$ cat src/rtl/down_timer_pkg.sv
// Shared types and default sizes for the down_timer block.
//   timer_state_e  : control FSM encoding (IDLE / RUN / HOLD)
//   DEF_WIDTH      : default width of load value, reload register and count
//   DEF_PRESCALE_W : default prescaler compare width
package down_timer_pkg;

  localparam int unsigned DEF_WIDTH      = 8;
  localparam int unsigned DEF_PRESCALE_W = 4;

  typedef enum logic [1:0] {
    ST_IDLE = 2'd0,
    ST_RUN  = 2'd1,
    ST_HOLD = 2'd2
  } timer_state_e;

endpackage : down_timer_pkg

$ cat src/rtl/down_timer_prescaler.sv
// Tick prescaler: passes one tick_en out of every (prescale+1) while running.
// Ports:
//   clk, rst_n   : clock, async active-low reset
//   run          : counting allowed this cycle (timer in RUN and not halted)
//   clear        : force the internal counter back to zero
//   tick_en      : raw tick enable
//   prescale     : compare value; 0 passes every tick
//   tick_out     : effective tick (combinational from counter and inputs)
module down_timer_prescaler
  import down_timer_pkg::*;
#(
  parameter int unsigned PRESCALE_W = DEF_PRESCALE_W
) (
  input  logic                  clk,
  input  logic                  rst_n,
  input  logic                  run,
  input  logic                  clear,
  input  logic                  tick_en,
  input  logic [PRESCALE_W-1:0] prescale,
  output logic                  tick_out
);

  logic [PRESCALE_W-1:0] pcnt_q, pcnt_d;

  assign tick_out = run && tick_en && (pcnt_q == prescale);

  // Counter sits at zero outside RUN, so any exit from RUN also clears it.
  always_comb begin
    pcnt_d = pcnt_q;
    if (!run || clear || tick_out) begin
      pcnt_d = '0;
    end else if (tick_en) begin
      pcnt_d = pcnt_q + PRESCALE_W'(1);
    end
  end

  always_ff @(posedge clk or negedge rst_n) begin
    if (!rst_n) begin
      pcnt_q <= '0;
    end else begin
      pcnt_q <= pcnt_d;
    end
  end

endmodule : down_timer_prescaler

$ cat src/rtl/down_timer.sv
// Programmable down-counting timer with load handshake, halt/resume and
// optional auto-reload on expiry.
// Optional feature macro: DOWN_TIMER_PRESCALE_EN adds a 'prescale' input and
// a prescaler so that only every (prescale+1)th tick_en is counted.
// Ports:
//   clk, rst_n              : clock, async active-low reset
//   load_valid/load_value   : load request; accepted when load_ready is high
//   load_ready              : high in IDLE and HOLD (decoded from state only)
//   start, halt             : run control; halt wins over start
//   auto_reload             : at expiry, 1 = reload and continue, 0 = stop
//   tick_en                 : count enable
//   prescale                : (macro only) prescaler compare value
//   count                   : current count (registered)
//   busy                    : high while in RUN (decoded from state register)
//   expire                  : registered one-cycle pulse on the terminal tick
module down_timer
  import down_timer_pkg::*;
#(
  parameter int unsigned WIDTH      = DEF_WIDTH
`ifdef DOWN_TIMER_PRESCALE_EN
  ,
  parameter int unsigned PRESCALE_W = DEF_PRESCALE_W
`endif
) (
  input  logic                  clk,
  input  logic                  rst_n,
  input  logic                  load_valid,
  input  logic [WIDTH-1:0]      load_value,
  output logic                  load_ready,
  input  logic                  start,
  input  logic                  halt,
  input  logic                  auto_reload,
  input  logic                  tick_en,
`ifdef DOWN_TIMER_PRESCALE_EN
  input  logic [PRESCALE_W-1:0] prescale,
`endif
  output logic [WIDTH-1:0]      count,
  output logic                  busy,
  output logic                  expire
);

  timer_state_e     state_q, state_d;
  logic [WIDTH-1:0] count_q, count_d;
  logic [WIDTH-1:0] reload_q, reload_d;
  logic             expire_q, expire_d;
  logic             load_acc;
  logic             eff_tick;

  assign load_ready = (state_q != ST_RUN);
  assign load_acc   = load_valid && load_ready;

`ifdef DOWN_TIMER_PRESCALE_EN
  logic run_active;
  logic exit_run;

  // Halt blocks counting, so the prescaler must not advance on a halt cycle.
  assign run_active = (state_q == ST_RUN) && !halt;
  assign exit_run   = (state_q == ST_RUN) && (state_d != ST_RUN);

  down_timer_prescaler #(
    .PRESCALE_W (PRESCALE_W)
  ) u_prescaler (
    .clk      (clk),
    .rst_n    (rst_n),
    .run      (run_active),
    .clear    (load_acc || exit_run),
    .tick_en  (tick_en),
    .prescale (prescale),
    .tick_out (eff_tick)
  );
`else
  assign eff_tick = tick_en;
`endif

  // Next-state, count and expiry logic.
  always_comb begin
    state_d  = state_q;
    count_d  = count_q;
    reload_d = reload_q;
    expire_d = 1'b0;

    unique case (state_q)
      ST_IDLE, ST_HOLD: begin
        if (start && !halt) begin
          state_d = ST_RUN;
        end
      end
      ST_RUN: begin
        if (halt) begin
          state_d = ST_HOLD;
        end else if (eff_tick) begin
          if (count_q != '0) begin
            count_d = count_q - WIDTH'(1);
          end else begin
            expire_d = 1'b1;
            if (auto_reload) begin
              count_d = reload_q;
            end else begin
              state_d = ST_IDLE;
            end
          end
        end
      end
      default: state_d = ST_IDLE;
    endcase

    // Loads only occur outside RUN, so they never collide with a decrement.
    if (load_acc) begin
      count_d  = load_value;
      reload_d = load_value;
    end
  end

  always_ff @(posedge clk or negedge rst_n) begin
    if (!rst_n) begin
      state_q  <= ST_IDLE;
      count_q  <= '0;
      reload_q <= '0;
      expire_q <= 1'b0;
    end else begin
      state_q  <= state_d;
      count_q  <= count_d;
      reload_q <= reload_d;
      expire_q <= expire_d;
    end
  end

  assign count  = count_q;
  assign busy   = (state_q == ST_RUN);
  assign expire = expire_q;

endmodule : down_timer

$ cat config.mk
export PLATFORM = asap7
export DESIGN_NAME = down_timer
export DESIGN_NICKNAME = d
export VERILOG_FILES = /design/src/rtl/down_timer_pkg.sv /design/src/rtl/down_timer_prescaler.sv /design/src/rtl/down_timer.sv
export SDC_FILE = /design/constraint.sdc
export NUM_CORES = 1
export LEC_CHECK = 0
export BUFFER_PORTS_ARGS = -buffer_cell BUFx4_ASAP7_75t_R
export CORE_MARGIN = 0.75
export CORE_UTILIZATION = 50
export CORNER = TC
export DETAILED_ROUTE_END_ITERATION = 8
export PLACE_DENSITY_LB_ADDON = 0.05
export SYNTH_ARGS = -nofsm -noshare
export SYNTH_HDL_FRONTEND = slang
export SYNTH_SLANG_ARGS = --single-unit
$ cat constraint.sdc
# times in ps, capacitances in fF
create_clock -name clk -period 280 [get_ports clk]
set_clock_uncertainty 15 [all_clocks]
set_input_delay 28 -clock clk [delete_from_list [all_inputs] [get_ports clk]]
set_output_delay 28 -clock clk [all_outputs]
set_load 2 [all_outputs]
After elaboration in Yosys (flattened, before gate mapping)
Index checks and enable logic that the tools add are counted.
{"block": "op_classes", "n_addsub": 1, "eq_ne": 8, "muxes": 16, "n_reduce_logical": 11}
{"cell": "$mux W8", "n": 6}
{"cell": "$mux W2", "n": 5}
{"cell": "$ne A3 B3 Y1 const B", "n": 3}
{"cell": "$reduce_and A4 Y1", "n": 2}
{"cell": "$reduce_bool A8 Y1", "n": 1}
{"cell": "$sub A8 B1 Y8 const B", "n": 1}
{"cell": "$mux W1", "n": 4}
{"cell": "$ne A2 B2 Y1 const B", "n": 2}
{"cell": "$pmux W2 S2", "n": 1}
{"cell": "$reduce_bool A2 Y1", "n": 2}
{"cell": "$reduce_bool A3 Y1", "n": 1}
{"cell": "$eq A2 B1 Y1 const B", "n": 1}
{"cell": "$eq A2 B2 Y1 const B", "n": 1}
{"cell": "$logic_and A1 B1 Y1", "n": 2}
{"cell": "$logic_not A2 Y1", "n": 1}
{"cell": "$ne A2 B1 Y1 const B", "n": 1}
{"cell": "$reduce_or A2 Y1", "n": 1}
{"cell": "$logic_not A1 Y1", "n": 1}
{"block": "totals", "ff_bits": 19, "input_bits": 15, "output_inout_bits": 11, "wordCells": 40}

Longest topological paths before layout
Gate-level depths: netlist (run 1).
{"block": "logic_depth", "word_depth": 6, "depth_mapped": 5, "ltp_nobuf": 4}

Worst setup path before layout (run 1)
No wires, ideal clock.
{"block": "synth_timing", "path_kind": "register to register", "from": "register count_q[4] (netlist: count[4])", "to": "register count_q[4] (netlist: count[4])", "setup_time_ps": 26.6, "t_arrival_ps": 230.1, "required_ps": 238.4, "path_slack_ps": 8.3, "stages_incl_launch_ff": 5, "cell_sequence": "DFFASRHQNx1 -> AND5x2 -> OA211x2 -> OR4x1 -> NAND3x1"}
{"block": "synth_via", "elab_chain_len": 6, "word_cells_on_any_way": 9, "cone_classes": "1 x add/sub; 5 x mux; 3 x reduce/logical"}
{"item": "start: declaration", "line": "down_timer.sv:43", "text": "logic [WIDTH-1:0] count_q, count_d;"}
{"item": "start signal: assignment", "line": "down_timer.sv:122", "text": "count_q <= count_d;"}
{"item": "$sub A8 B1 Y8 or $reduce_bool A8 Y1 (tied branches)", "line": "down_timer.sv:93, down_timer.sv:92"}
{"item": "$mux W8", "line": "down_timer.sv:92", "text": "if (count_q != '0) begin"}
{"item": "$mux W8", "line": "down_timer.sv:91", "text": "end else if (eff_tick) begin"}
{"item": "$mux W8", "line": "down_timer.sv:89", "text": "if (halt) begin"}
{"item": "$mux W8", "line": "down_timer.sv:82", "text": "unique case (state_q)"}
{"item": "$mux W8", "line": "down_timer.sv:108", "text": "if (load_acc) begin"}
Several ways; a longest one is shown, not always the timed one. The select of a mux whose other input is x is not followed.
A chain may end at the register's enable or synchronous reset.

Final worst setup path (run 1)
{"block": "layout_timing", "from": "register count_q[6] (netlist: count[6])", "to": "register count_q[6] (netlist: count[6])"}
Same word-level chain as after synthesis.

==> results.yml, run 1 <==
global_route:
  grt_pass1_wl_um: 596
  grt_overflow: 0
  grt_max_degree: 20
  grt_pass1_vias: 1388
  grt_usage_pct: 8.30
clocking:
  cts_tree: "done"
  clk_pin_slew_ps: 35
  clk_path_buf_depth: 2
  insertion_delay_ps: 47
  cts.htree.levels: 1
  cts_buffers: 3
  cts_sinks: 19
  cts-root-buf: "BUFx2"
synthesis:
  syn_area_per_cell_um2: 0.146
  synth-seq-cells: 19
  ys_warn_count: 1
  yosysSeqAreaShare_pct: 40.0
  ys_types: 31
  syn_inst: 123
  syn_area_um2: 18.0
timing:
  max_freq_ghz: 3.71
  rsz0062_at_grt: "false"
  fin_crit_ps: 270
  holdWs_ps: 6.80
  tightest_slew_ps: 82.9
  slew_viol_final: 0
  fin_setup_tns_ps: 0
  slew_headroom_pct: 74.1
  report.final.hold_viol_count: 0
  timing.final.crit_share_pct: 96.3
  setup_violations: 0
pwr:
  seqPwrFrac_pct: 36.3
  p_sw_share_pct: 37.2
  internal_power_mw: 0.178
  clkPwrFrac_pct: 14.2
  cellLeakagePower_nw: 16.2
  combPwrFrac_pct: 49.5
  p_per_area_nw_per_um2: 11800
  p_sw_mw: 0.105
  max-vdd-ir-drop_v: 0.00321
critical_path:
  slowest_stage: "DFFASRHQNx1"
  cp_cell_sequence: "AND5x2, NAND3x2, AND5x1, OA31x2"
  cp-end-kind: "register"
  r2r_cells: 4
  crit_type: "register to register"
  cp_max_fo: 8
  slowest_delay_ps: 75
  critPathRequiredTime_ps: 299
  critPathLaunchType: "register"
  arrival_ps: 289
cells_and_area:
  multiInputGateArea_um2: 9.43
  syn2layout_area_growth_pct: 33.4
  antenna-diode-count: 0
  layout.nets: 198
  n_fill_cell: 192
  drive_gt1_share_pct: 45.6
  regArea_um2: 7.20
worst_hold_path:
  hold_depth: 3
  worstHoldPathType: "input port to register"
route:
  dr.pass1.iters: 3
  wl_m4_um: 31
  ant_nets: 0
  wl_per_cell_um: 1.57
  drcViolationCount: 0
  wl_m2_um: 136
  totalWireLength_um: 355
  drt_iter0_markers: 75
  via_count: 1361
  wl_m3_um: 176
  vias_per_cell: 6.02
die:
  die-area_um2: 56.3
  fp.dieW_um: 7.50
  io_pins: 26
  die_h_um: 7.50
  num_rows: 22
  core_area_um2: 35.6
  initial_core_util_pct: 50.6
outcome:
  status: "complete, no violations"
placement:
  hpwl_um: 258
  port_buffers: 25
  routabilityCongestion: 0.523
run:
  cap_violations: 0
worst paths after layout:
| kind | to | slack (ps) | start |
|---|---|---|---|
| hold / removal | reload_q[0] | 7 | load_value[0] |
| hold reg to reg | reload_q[0] | 54 | reload_q[0] |
| max in group asynchronous | count[6] | 219 | rst_n |
| setup / recovery | count[6] | 10 | count[6] |
| setup reg to reg | count[6] | 10 | count[6] |
| min in group asynchronous | count[1] | 7 | rst_n |
Yosys cell counts (all sizes together):
cell | number | area share [%]
TIEHI | 1 | 0.24
AND3 | 4 | 3.2
NAND2 | 3 | 1.5
INV | 23 | 5.7
AND4 | 4 | 2.3
OA21 | 4 | 2.3
OR2 | 1 | 0.49
OA33 | 1 | 0.81
NAND3 | 5 | 5.2
BUF | 5 | 2.1
NOR2 | 5 | 2.4
OR4 | 2 | 1.1
OA31 | 5 | 6.1
AND5 | 4 | 3.6
DFFASRHQN | 19 | 40
AO21 | 11 | 5.4
AND2 | 8 | 3.9
AO221 | 3 | 2.6
AO31 | 1 | 1.3
OAI22 | 1 | 0.81
AO211 | 2 | 2.6
OA211 | 5 | 3.2
AO32 | 2 | 1.3
OR3 | 4 | 1.9
per-stage QoR:
stage	power (mW)	setup slack [ps]	std cells	utilization, %	area (µm²)
2_1_floorplan	0.194	8.32	141	-	18.8
4_1_cts	0.279	2.13	223	66.5	23.7
5_1_grt	0.294	1.08	226	67.4	24.0
6_report	0.283	10.3	226	67.4	24.0
3_3_place_gp	0.236	10.1	212	64.2	22.9
3_5_place_dp	0.237	4.86	212	64.2	22.9
registers in the layout (all words and copies together) (netlist names):
register  flops
expire        1
state_q       2
reload_q      8
count         8
repair_timing:
| item | in CTS | in global routing |
|---|---|---|
| setup endpoints to repair | 1 | 2 |
| resized for setup | 1 | 2 |
| hold buffers | 7 | 0 |
| setup buffers | 0 | 3 |
| endpoints found under the hold margin | 25 | 0 |
area by class of cell:
| type | count | area share, % |
|---|---|---|
| timing repair buffer | 42 | 16.4 |
| tie | 19 | 3.46 |
| clock buffer | 4 | 1.21 |
| tap | 44 | 5.34 |
| inverter | 23 | 4.31 |
| multi-input combinational | 75 | 39.3 |
| sequential | 19 | 30.0 |
routing by layer:
| metal | up-vias | track usage (%) | share of wire (%) |
|---|---|---|---|
| M1 | 536 | - | - |
| M2 | 726 | 19.0 | 38 |
| M3 | 81 | 17.1 | 50 |
| M4 | 18 | 2.06 | 8.7 |
| M5 | 0 | 1.95 | 2.8 |
| M6 | 0 | 0 | 0 |
| M7 | - | 0 | 0 |
kinds of logic after synthesis:
| group | count (synthesis) | synth area share (%) |
|---|---|---|
| compound gates | 35 | 26.4 |
| buf+inv | 28 | 7.77 |
| flops | 19 | 40.0 |
| other cells | 1 | 0.243 |
| simple gates | 40 | 25.6 |
cell usage in the layout (no fill, tap or decap):
cell type    instances
AO221x1              1
INVx2                2
AND2x4               1
OA21x2               4
BUFx4               25
NAND3x1              4
OAI22x1              1
AND3x4               2
OA33x2               1
NAND2x1              3
AND4x2               1
AND3x1               2
AO32x1               2
OA211x2              5
OR3x1                4
OR4x1                2
INVx1               21
NAND3x2              1
AO21x1              10
AO221x2              2
DFFASRHQNx1         19
TIEHIx1             19
AND2x2               7
AND5x2               1
NOR2x1               5
AO211x2              2
OR2x2                1
BUFx3               10
OA31x2               5
AND5x1               3
BUFx2               11
AND4x1               3
AO31x2               1
AO21x2               1
power by group through the flow:
stage | logic [mW] | clock network, mW | registers [mW]
after floorplan | 0.0853 | 0 | 0.108
after global placement | 0.131 | 0 | 0.105
after detailed placement | 0.132 | 0 | 0.106
after CTS | 0.135 | 0.0407 | 0.104
after global routing | 0.147 | 0.0438 | 0.104
final | 0.140 | 0.0402 | 0.103
critical path, delay by kind of cell (launching register included):
| kind | cells | cell delay (ps) |
|---|---|---|
| AO/OA/AOI/OAI | 1 | 28 |
| flip-flops | 1 | 75 |
| AND/OR/NAND/NOR | 3 | 138 |
No activity file was read; power rests on OpenSTA's default activity.
==> run 2: changes to the inputs <==
--- a/config.mk
+++ b/config.mk
@@ -5,11 +5,12 @@
 export SDC_FILE = /design/constraint.sdc
 export NUM_CORES = 1
 export LEC_CHECK = 0
-export BUFFER_PORTS_ARGS = -buffer_cell BUFx4_ASAP7_75t_R
 export CORE_MARGIN = 0.75
-export CORE_UTILIZATION = 50
+export CORE_UTILIZATION = 55
 export CORNER = TC
 export DETAILED_ROUTE_END_ITERATION = 8
+export DONT_BUFFER_PORTS = 1
+export GPL_TIMING_DRIVEN = 0
 export PLACE_DENSITY_LB_ADDON = 0.05
 export SYNTH_ARGS = -nofsm -noshare
 export SYNTH_HDL_FRONTEND = slang
==> run 2 against run 1 <==
  * First-iteration DRC count fell by 55%
  * Via count rose by 0.44%
  * Clock power fell by 2%
  * Wire length fell by 1.4%
  * Register-to-register slack got worse by 4 ps
  * Final cell count fell by 5.3%
  * Total power fell by 9.0%
  * Fmax fell by 1.6%
  * Sequential power rose by 4%
  * Non-clock buffer count fell by 8
  * Critical path type unchanged
  * Design area fell by 6.6%
==> results.yml, run 2 (synthesized netlist as in run 1, its figures left out) <==
outcome:
  status: "complete, no violations"
placement:
  port_buffers: 0
  pre_cts_ws_ps: -5.71
  routabilityCongestion: 0.557
  hpwl_um: 246
  dp_cells: 181
pwr:
  cellLeakagePower_nw: 13.8
  p_sw_mw: 0.101
  power_mw: 0.258
  seqPwrFrac_pct: 41.6
  max-vdd-ir-drop_v: 0.00631
  p_sw_share_pct: 39.1
  internal_power_mw: 0.157
  combPwrFrac_pct: 43.1
  p_per_area_nw_per_um2: 11500
  clkPwrFrac_pct: 15.2
timing:
  tightest_slew_ps: 82.6
  slew_viol_final: 0
  fin_crit_ps: 274
  slew_headroom_pct: 74.2
  max_freq_ghz: 3.65
  report.final.hold_viol_count: 0
  rsz0062_at_grt: "false"
  setup_ws_ps: 5.82
  setup_violations: 0
  timing.final.crit_share_pct: 97.9
critical_path:
  critPathRequiredTime_ps: 292
  cp-end-kind: "register"
  cp_max_fo: 9
  crit_path_end: "count[4]"
  critPathLaunchType: "register"
  worstSetupStartpoint: "state_q[0]"
  crit_type: "register to register"
  r2r_cells: 5
  worstReg2RegEnd: "count[4]"
  reg2reg_slack_ps: 6
  timing.rr.start: "state_q[0]"
  arrival_ps: 286
clocking:
  cts_sinks: 19
  clk_pin_slew_ps: 35
  cts.htree.levels: 1
  insertion_delay_ps: 46
  cts_buffers: 3
  cts-root-buf: "BUFx2"
  cts_tree: "done"
  clk_path_buf_depth: 2
global_route:
  grt_max_degree: 20
  grt_pass1_wl_um: 551
  grt_pass1_vias: 1199
  grt_overflow: 0
  grt_usage_pct: 8.59
cells_and_area:
  final_common_cell: "BUFx2"
  final_cell_mix: "BUFx2, INVx1, DFFASRHQNx1, TIEHIx1, AO21x1"
  fin_cells: 214
  syn2layout_area_growth_pct: 24.5
  drive_gt1_share_pct: 42.5
  n_fill_cell: 152
  antenna-diode-count: 0
  layout.nets: 190
route:
  ant_nets: 0
  wl_per_cell_um: 1.64
  vias_per_cell: 6.39
  drt_iter0_markers: 34
  totalWireLength_um: 350
  dr.pass1.iters: 2
  drcViolationCount: 0
  via_count: 1367
die:
  io_pins: 26
  num_rows: 20
  initial_core_util_pct: 58.8
  core_area_um2: 30.6
  die-area_um2: 52.1
  fp.dieW_um: 7.22
  die_h_um: 7.22
run:
  cap_violations: 0
worst_hold_path:
  worstHoldPathType: "input port to async pin"
[run 2: cell count changes in the layout (fill, tap and decap cells not counted), sizes merged]
cell,previous run,this run
BUF,46,38
[run 2: timing repair]
item,4_1_cts,5_1_grt
setup endpoints to repair,2,3
gates resized for setup,0,1
endpoints found under the hold margin,35,2
hold buffers,24,2
setup buffers,1,2
pin swaps,0,1
[run 2: worst min-delay path by stage]
stage | depth (start not counted) | end | from | slack (ps)
2_1_floorplan | 0 | count[0] | rst_n | -8
5_1_grt | 3 | reload_q[5] | load_value[5] | 0.7
3_3_place_gp | 0 | state_q[0] | rst_n | -8
3_5_place_dp | 0 | state_q[0] | rst_n | -8
4_1_cts | 3 | reload_q[5] | load_value[5] | 0.2
6_report | 3 | count[0] | rst_n | 2
[run 2: worst max-delay path, cell delays in order (launching register included)]
cell	delay, ps
DFFASRHQNx1	81
BUFx3	29
OR4x1	35
BUFx2	32
OR4x1	44
NAND3x1	18
[run 2: routing by layer]
layer	track usage, %	vias up	wire (µm)
M4	2.48	16	32
M7	0	-	0
M6	0	0	0
M1	-	520	-
M5	2.99	0	14
M2	20.5	755	129
M3	16.4	76	174
[run 2: final cells by class]
type / instances / area, µm² / area share [%]
Tap cell: 40 / 1.17 / 5.20
Sequential cell: 19 / 7.20 / 32.1
Clock buffer: 4 / 0.292 / 1.30
Timing Repair Buffer: 29 / 2.16 / 9.62
Multi-Input combinational cell: 75 / 9.36 / 41.7
Tie cell: 19 / 0.831 / 3.71
Buffer: 5 / 0.379 / 1.69
Inverter: 23 / 1.04 / 4.62
[run 2: power by group through the flow]
stage	clock network, mW	registers (mW)	logic, mW
2_1_floorplan	0	0.108	0.0853
3_3_place_gp	0	0.111	0.0923
3_5_place_dp	0	0.111	0.0929
4_1_cts	0.0396	0.107	0.107
5_1_grt	0.0415	0.109	0.116
6_report	0.0393	0.107	0.111
[run 2: metrics by stage]
stage	hold WS [ps]	TNS, ps	util, %	instance area (µm²)
global route	0.745	0	73.2	22.4
floorplan	-8.16	0	-	18.8
detailed placement	-7.85	-5.86	65.2	20.0
finish	1.65	0	73.2	22.4
global placement	-7.88	-5.95	65.2	20.0
CTS	0.156	0	72.1	22.1
==> run 3: changes to the inputs <==
==> constraint.sdc (replaced) <==
# times in ps, capacitances in fF
create_clock -name clk -period 280 [get_ports clk]
set_clock_uncertainty 15 [all_clocks]
set_input_delay 28 -clock clk [delete_from_list [all_inputs] [get_ports clk]]
set_output_delay 28 -clock clk [all_outputs]
set_load 10 [all_outputs]
==> run 3 against run 2 <==
  * Sequential share of layout area decreased by 0.37 points
  * Global-route usage about the same
  * Die area unchanged
  * Via count increased by 0.88%
  * Fmax increased by 0.36%
  * Clock power decreased by 2%
  * Critical path depth unchanged
  * Count of clock-buffer cells in the layout unchanged
  * Critical endpoint unchanged
==> results.yml, run 3 (synthesized netlist as in run 1, its figures left out) <==
critical_path:
  critPathRequiredTime_ps: 292
  critical-path-top-cell-by-count: "OR4x1"
  arrival_ps: 285
  critPathLaunchType: "register"
  slowest_stage: "DFFASRHQNx1"
  slowest_delay_ps: 82
  crit_type: "register to register"
  cp_max_fo: 9
  cp-end-kind: "register"
  cp_cell_sequence: "BUFx3, OR4x1, BUFx2, OR4x1, NAND3x1"
worst_hold_path:
  worstHoldPathType: "input port to register"
die:
  die-area_um2: 52.1
  fp.dieW_um: 7.22
  core_area_um2: 30.6
  die_h_um: 7.22
  initial_core_util_pct: 58.8
  io_pins: 26
  num_rows: 20
pwr:
  p_sw_mw: 0.134
  seqPwrFrac_pct: 36.3
  power_mw: 0.294
  combPwrFrac_pct: 50.6
  max-vdd-ir-drop_v: 0.00794
  p_sw_share_pct: 45.6
  cellLeakagePower_nw: 14.3
  clkPwrFrac_pct: 13.1
  p_per_area_nw_per_um2: 13000
  internal_power_mw: 0.160
timing:
  setup_violations: 0
  setup_ws_ps: 6.79
  fin_crit_ps: 273
  holdWs_ps: 2.03
  slew_viol_final: 0
  max_freq_ghz: 3.66
  tightest_slew_ps: 110
  slew_headroom_pct: 65.7
  report.final.hold_viol_count: 0
  timing.final.crit_share_pct: 97.6
  rsz0062_at_grt: "false"
route:
  dr.pass1.iters: 3
  totalWireLength_um: 353
  wl_per_cell_um: 1.63
  vias_per_cell: 6.38
  via_count: 1379
  ant_nets: 0
  drt_iter0_markers: 35
  drcViolationCount: 0
cells_and_area:
  drive_gt1_share_pct: 43.8
  syn2layout_area_growth_pct: 26.0
  final_cell_mix: "BUFx2, INVx1, DFFASRHQNx1, TIEHIx1, AO21x1"
  layout.nets: 192
  final_common_cell: "BUFx2"
  fin_cells: 216
  antenna-diode-count: 0
clocking:
  cts_buffers: 3
  clk_pin_slew_ps: 33
  cts_tree: "done"
  cts_sinks: 19
  insertion_delay_ps: 45
  cts-root-buf: "BUFx2"
  clk_path_buf_depth: 2
  cts.htree.levels: 1
placement:
  dp_cells: 181
  pre_cts_ws_ps: -5.71
  port_buffers: 0
  routabilityCongestion: 0.557
  hpwl_um: 246
global_route:
  grt_pass1_wl_um: 554
  grt_max_degree: 20
  grt_pass1_vias: 1205
  grt_usage_pct: 8.62
  grt_overflow: 0
outcome:
  status: "complete, no violations"
run:
  cap_violations: 0
## run 3: cell count changes in the layout (fill, tap and decap cells not counted)
cell	previous run	this run
BUFx3	4	6
AND2x2	8	7
AND2x4	0	1
INVx1	21	20
INVx3	0	1
## run 3: timing repair
action / 4_1_cts / 5_1_grt
endpoints found under the hold margin: 35 / 2
setup buffers: 1 / 4
pin swaps: 0 / 1
gates resized for setup: 3 / 1
hold buffers: 24 / 2
endpoints found under the setup margin: 3 / 5
## run 3: layout make-up
| type | instances | area, µm² |
|---|---|---|
| fill | 149 | 7.93 |
| multi-input combinational | 75 | 9.42 |
| buffer | 5 | 0.379 |
| tap | 40 | 1.17 |
| inverter | 23 | 1.06 |
| timing repair buffer | 31 | 2.33 |
| tie | 19 | 0.831 |
| sequential | 19 | 7.20 |
| clock buffer | 4 | 0.292 |
## run 3: final timing paths
path / start / end / slack, ps / cells past startpoint
worst max-delay path: state_q[0] / count[4] / 7 / 5
worst min-delay path: load_value[5] / reload_q[5] / 2 / 3
worst max register to register: state_q[0] / count[4] / 7 / 5
worst min register to register: reload_q[0] / reload_q[0] / 55 / 2
max in group asynchronous: rst_n / count[5] / 222 / 3
min in group asynchronous: rst_n / count[0] / 4 / 3
## run 3: per-stage QoR
step           util, %  setup TNS (ps)  area (µm²)
5_1_grt           74.1               0        22.7
3_3_place_gp      65.2           -5.95        20.0
4_1_cts           72.4               0        22.2
3_5_place_dp      65.2           -5.86        20.0
6_report          74.1               0        22.7
2_1_floorplan        -               0        18.8
## run 3: power groups by stage
stage	Combinational (mW)	Sequential [mW]	Clock, mW
floorplan	0.118	0.108	0
global placement	0.125	0.111	0
detailed placement	0.126	0.111	0
CTS	0.141	0.108	0.0396
global route	0.154	0.108	0.0415
finish	0.149	0.107	0.0385
## run 3: routing by layer
layer  vias up  routed length, µm  share of wire [%]  GRT usage [%]
M7           -                  0                  0              0
M6           0                  0                  0              0
M5           0                 14                4.0           2.99
M4          16                 33                9.3           2.39
M3          87                174                 49           16.4
M2         752                131                 37           20.7
M1         524                  -                  -              -
## run 3: critical path, delay by kind of cell, from the launching register on
kind                   cells  cell delay [ps]
buffers and inverters      2               61
flip-flops                 1               82
AND/OR/NAND/NOR            3               96
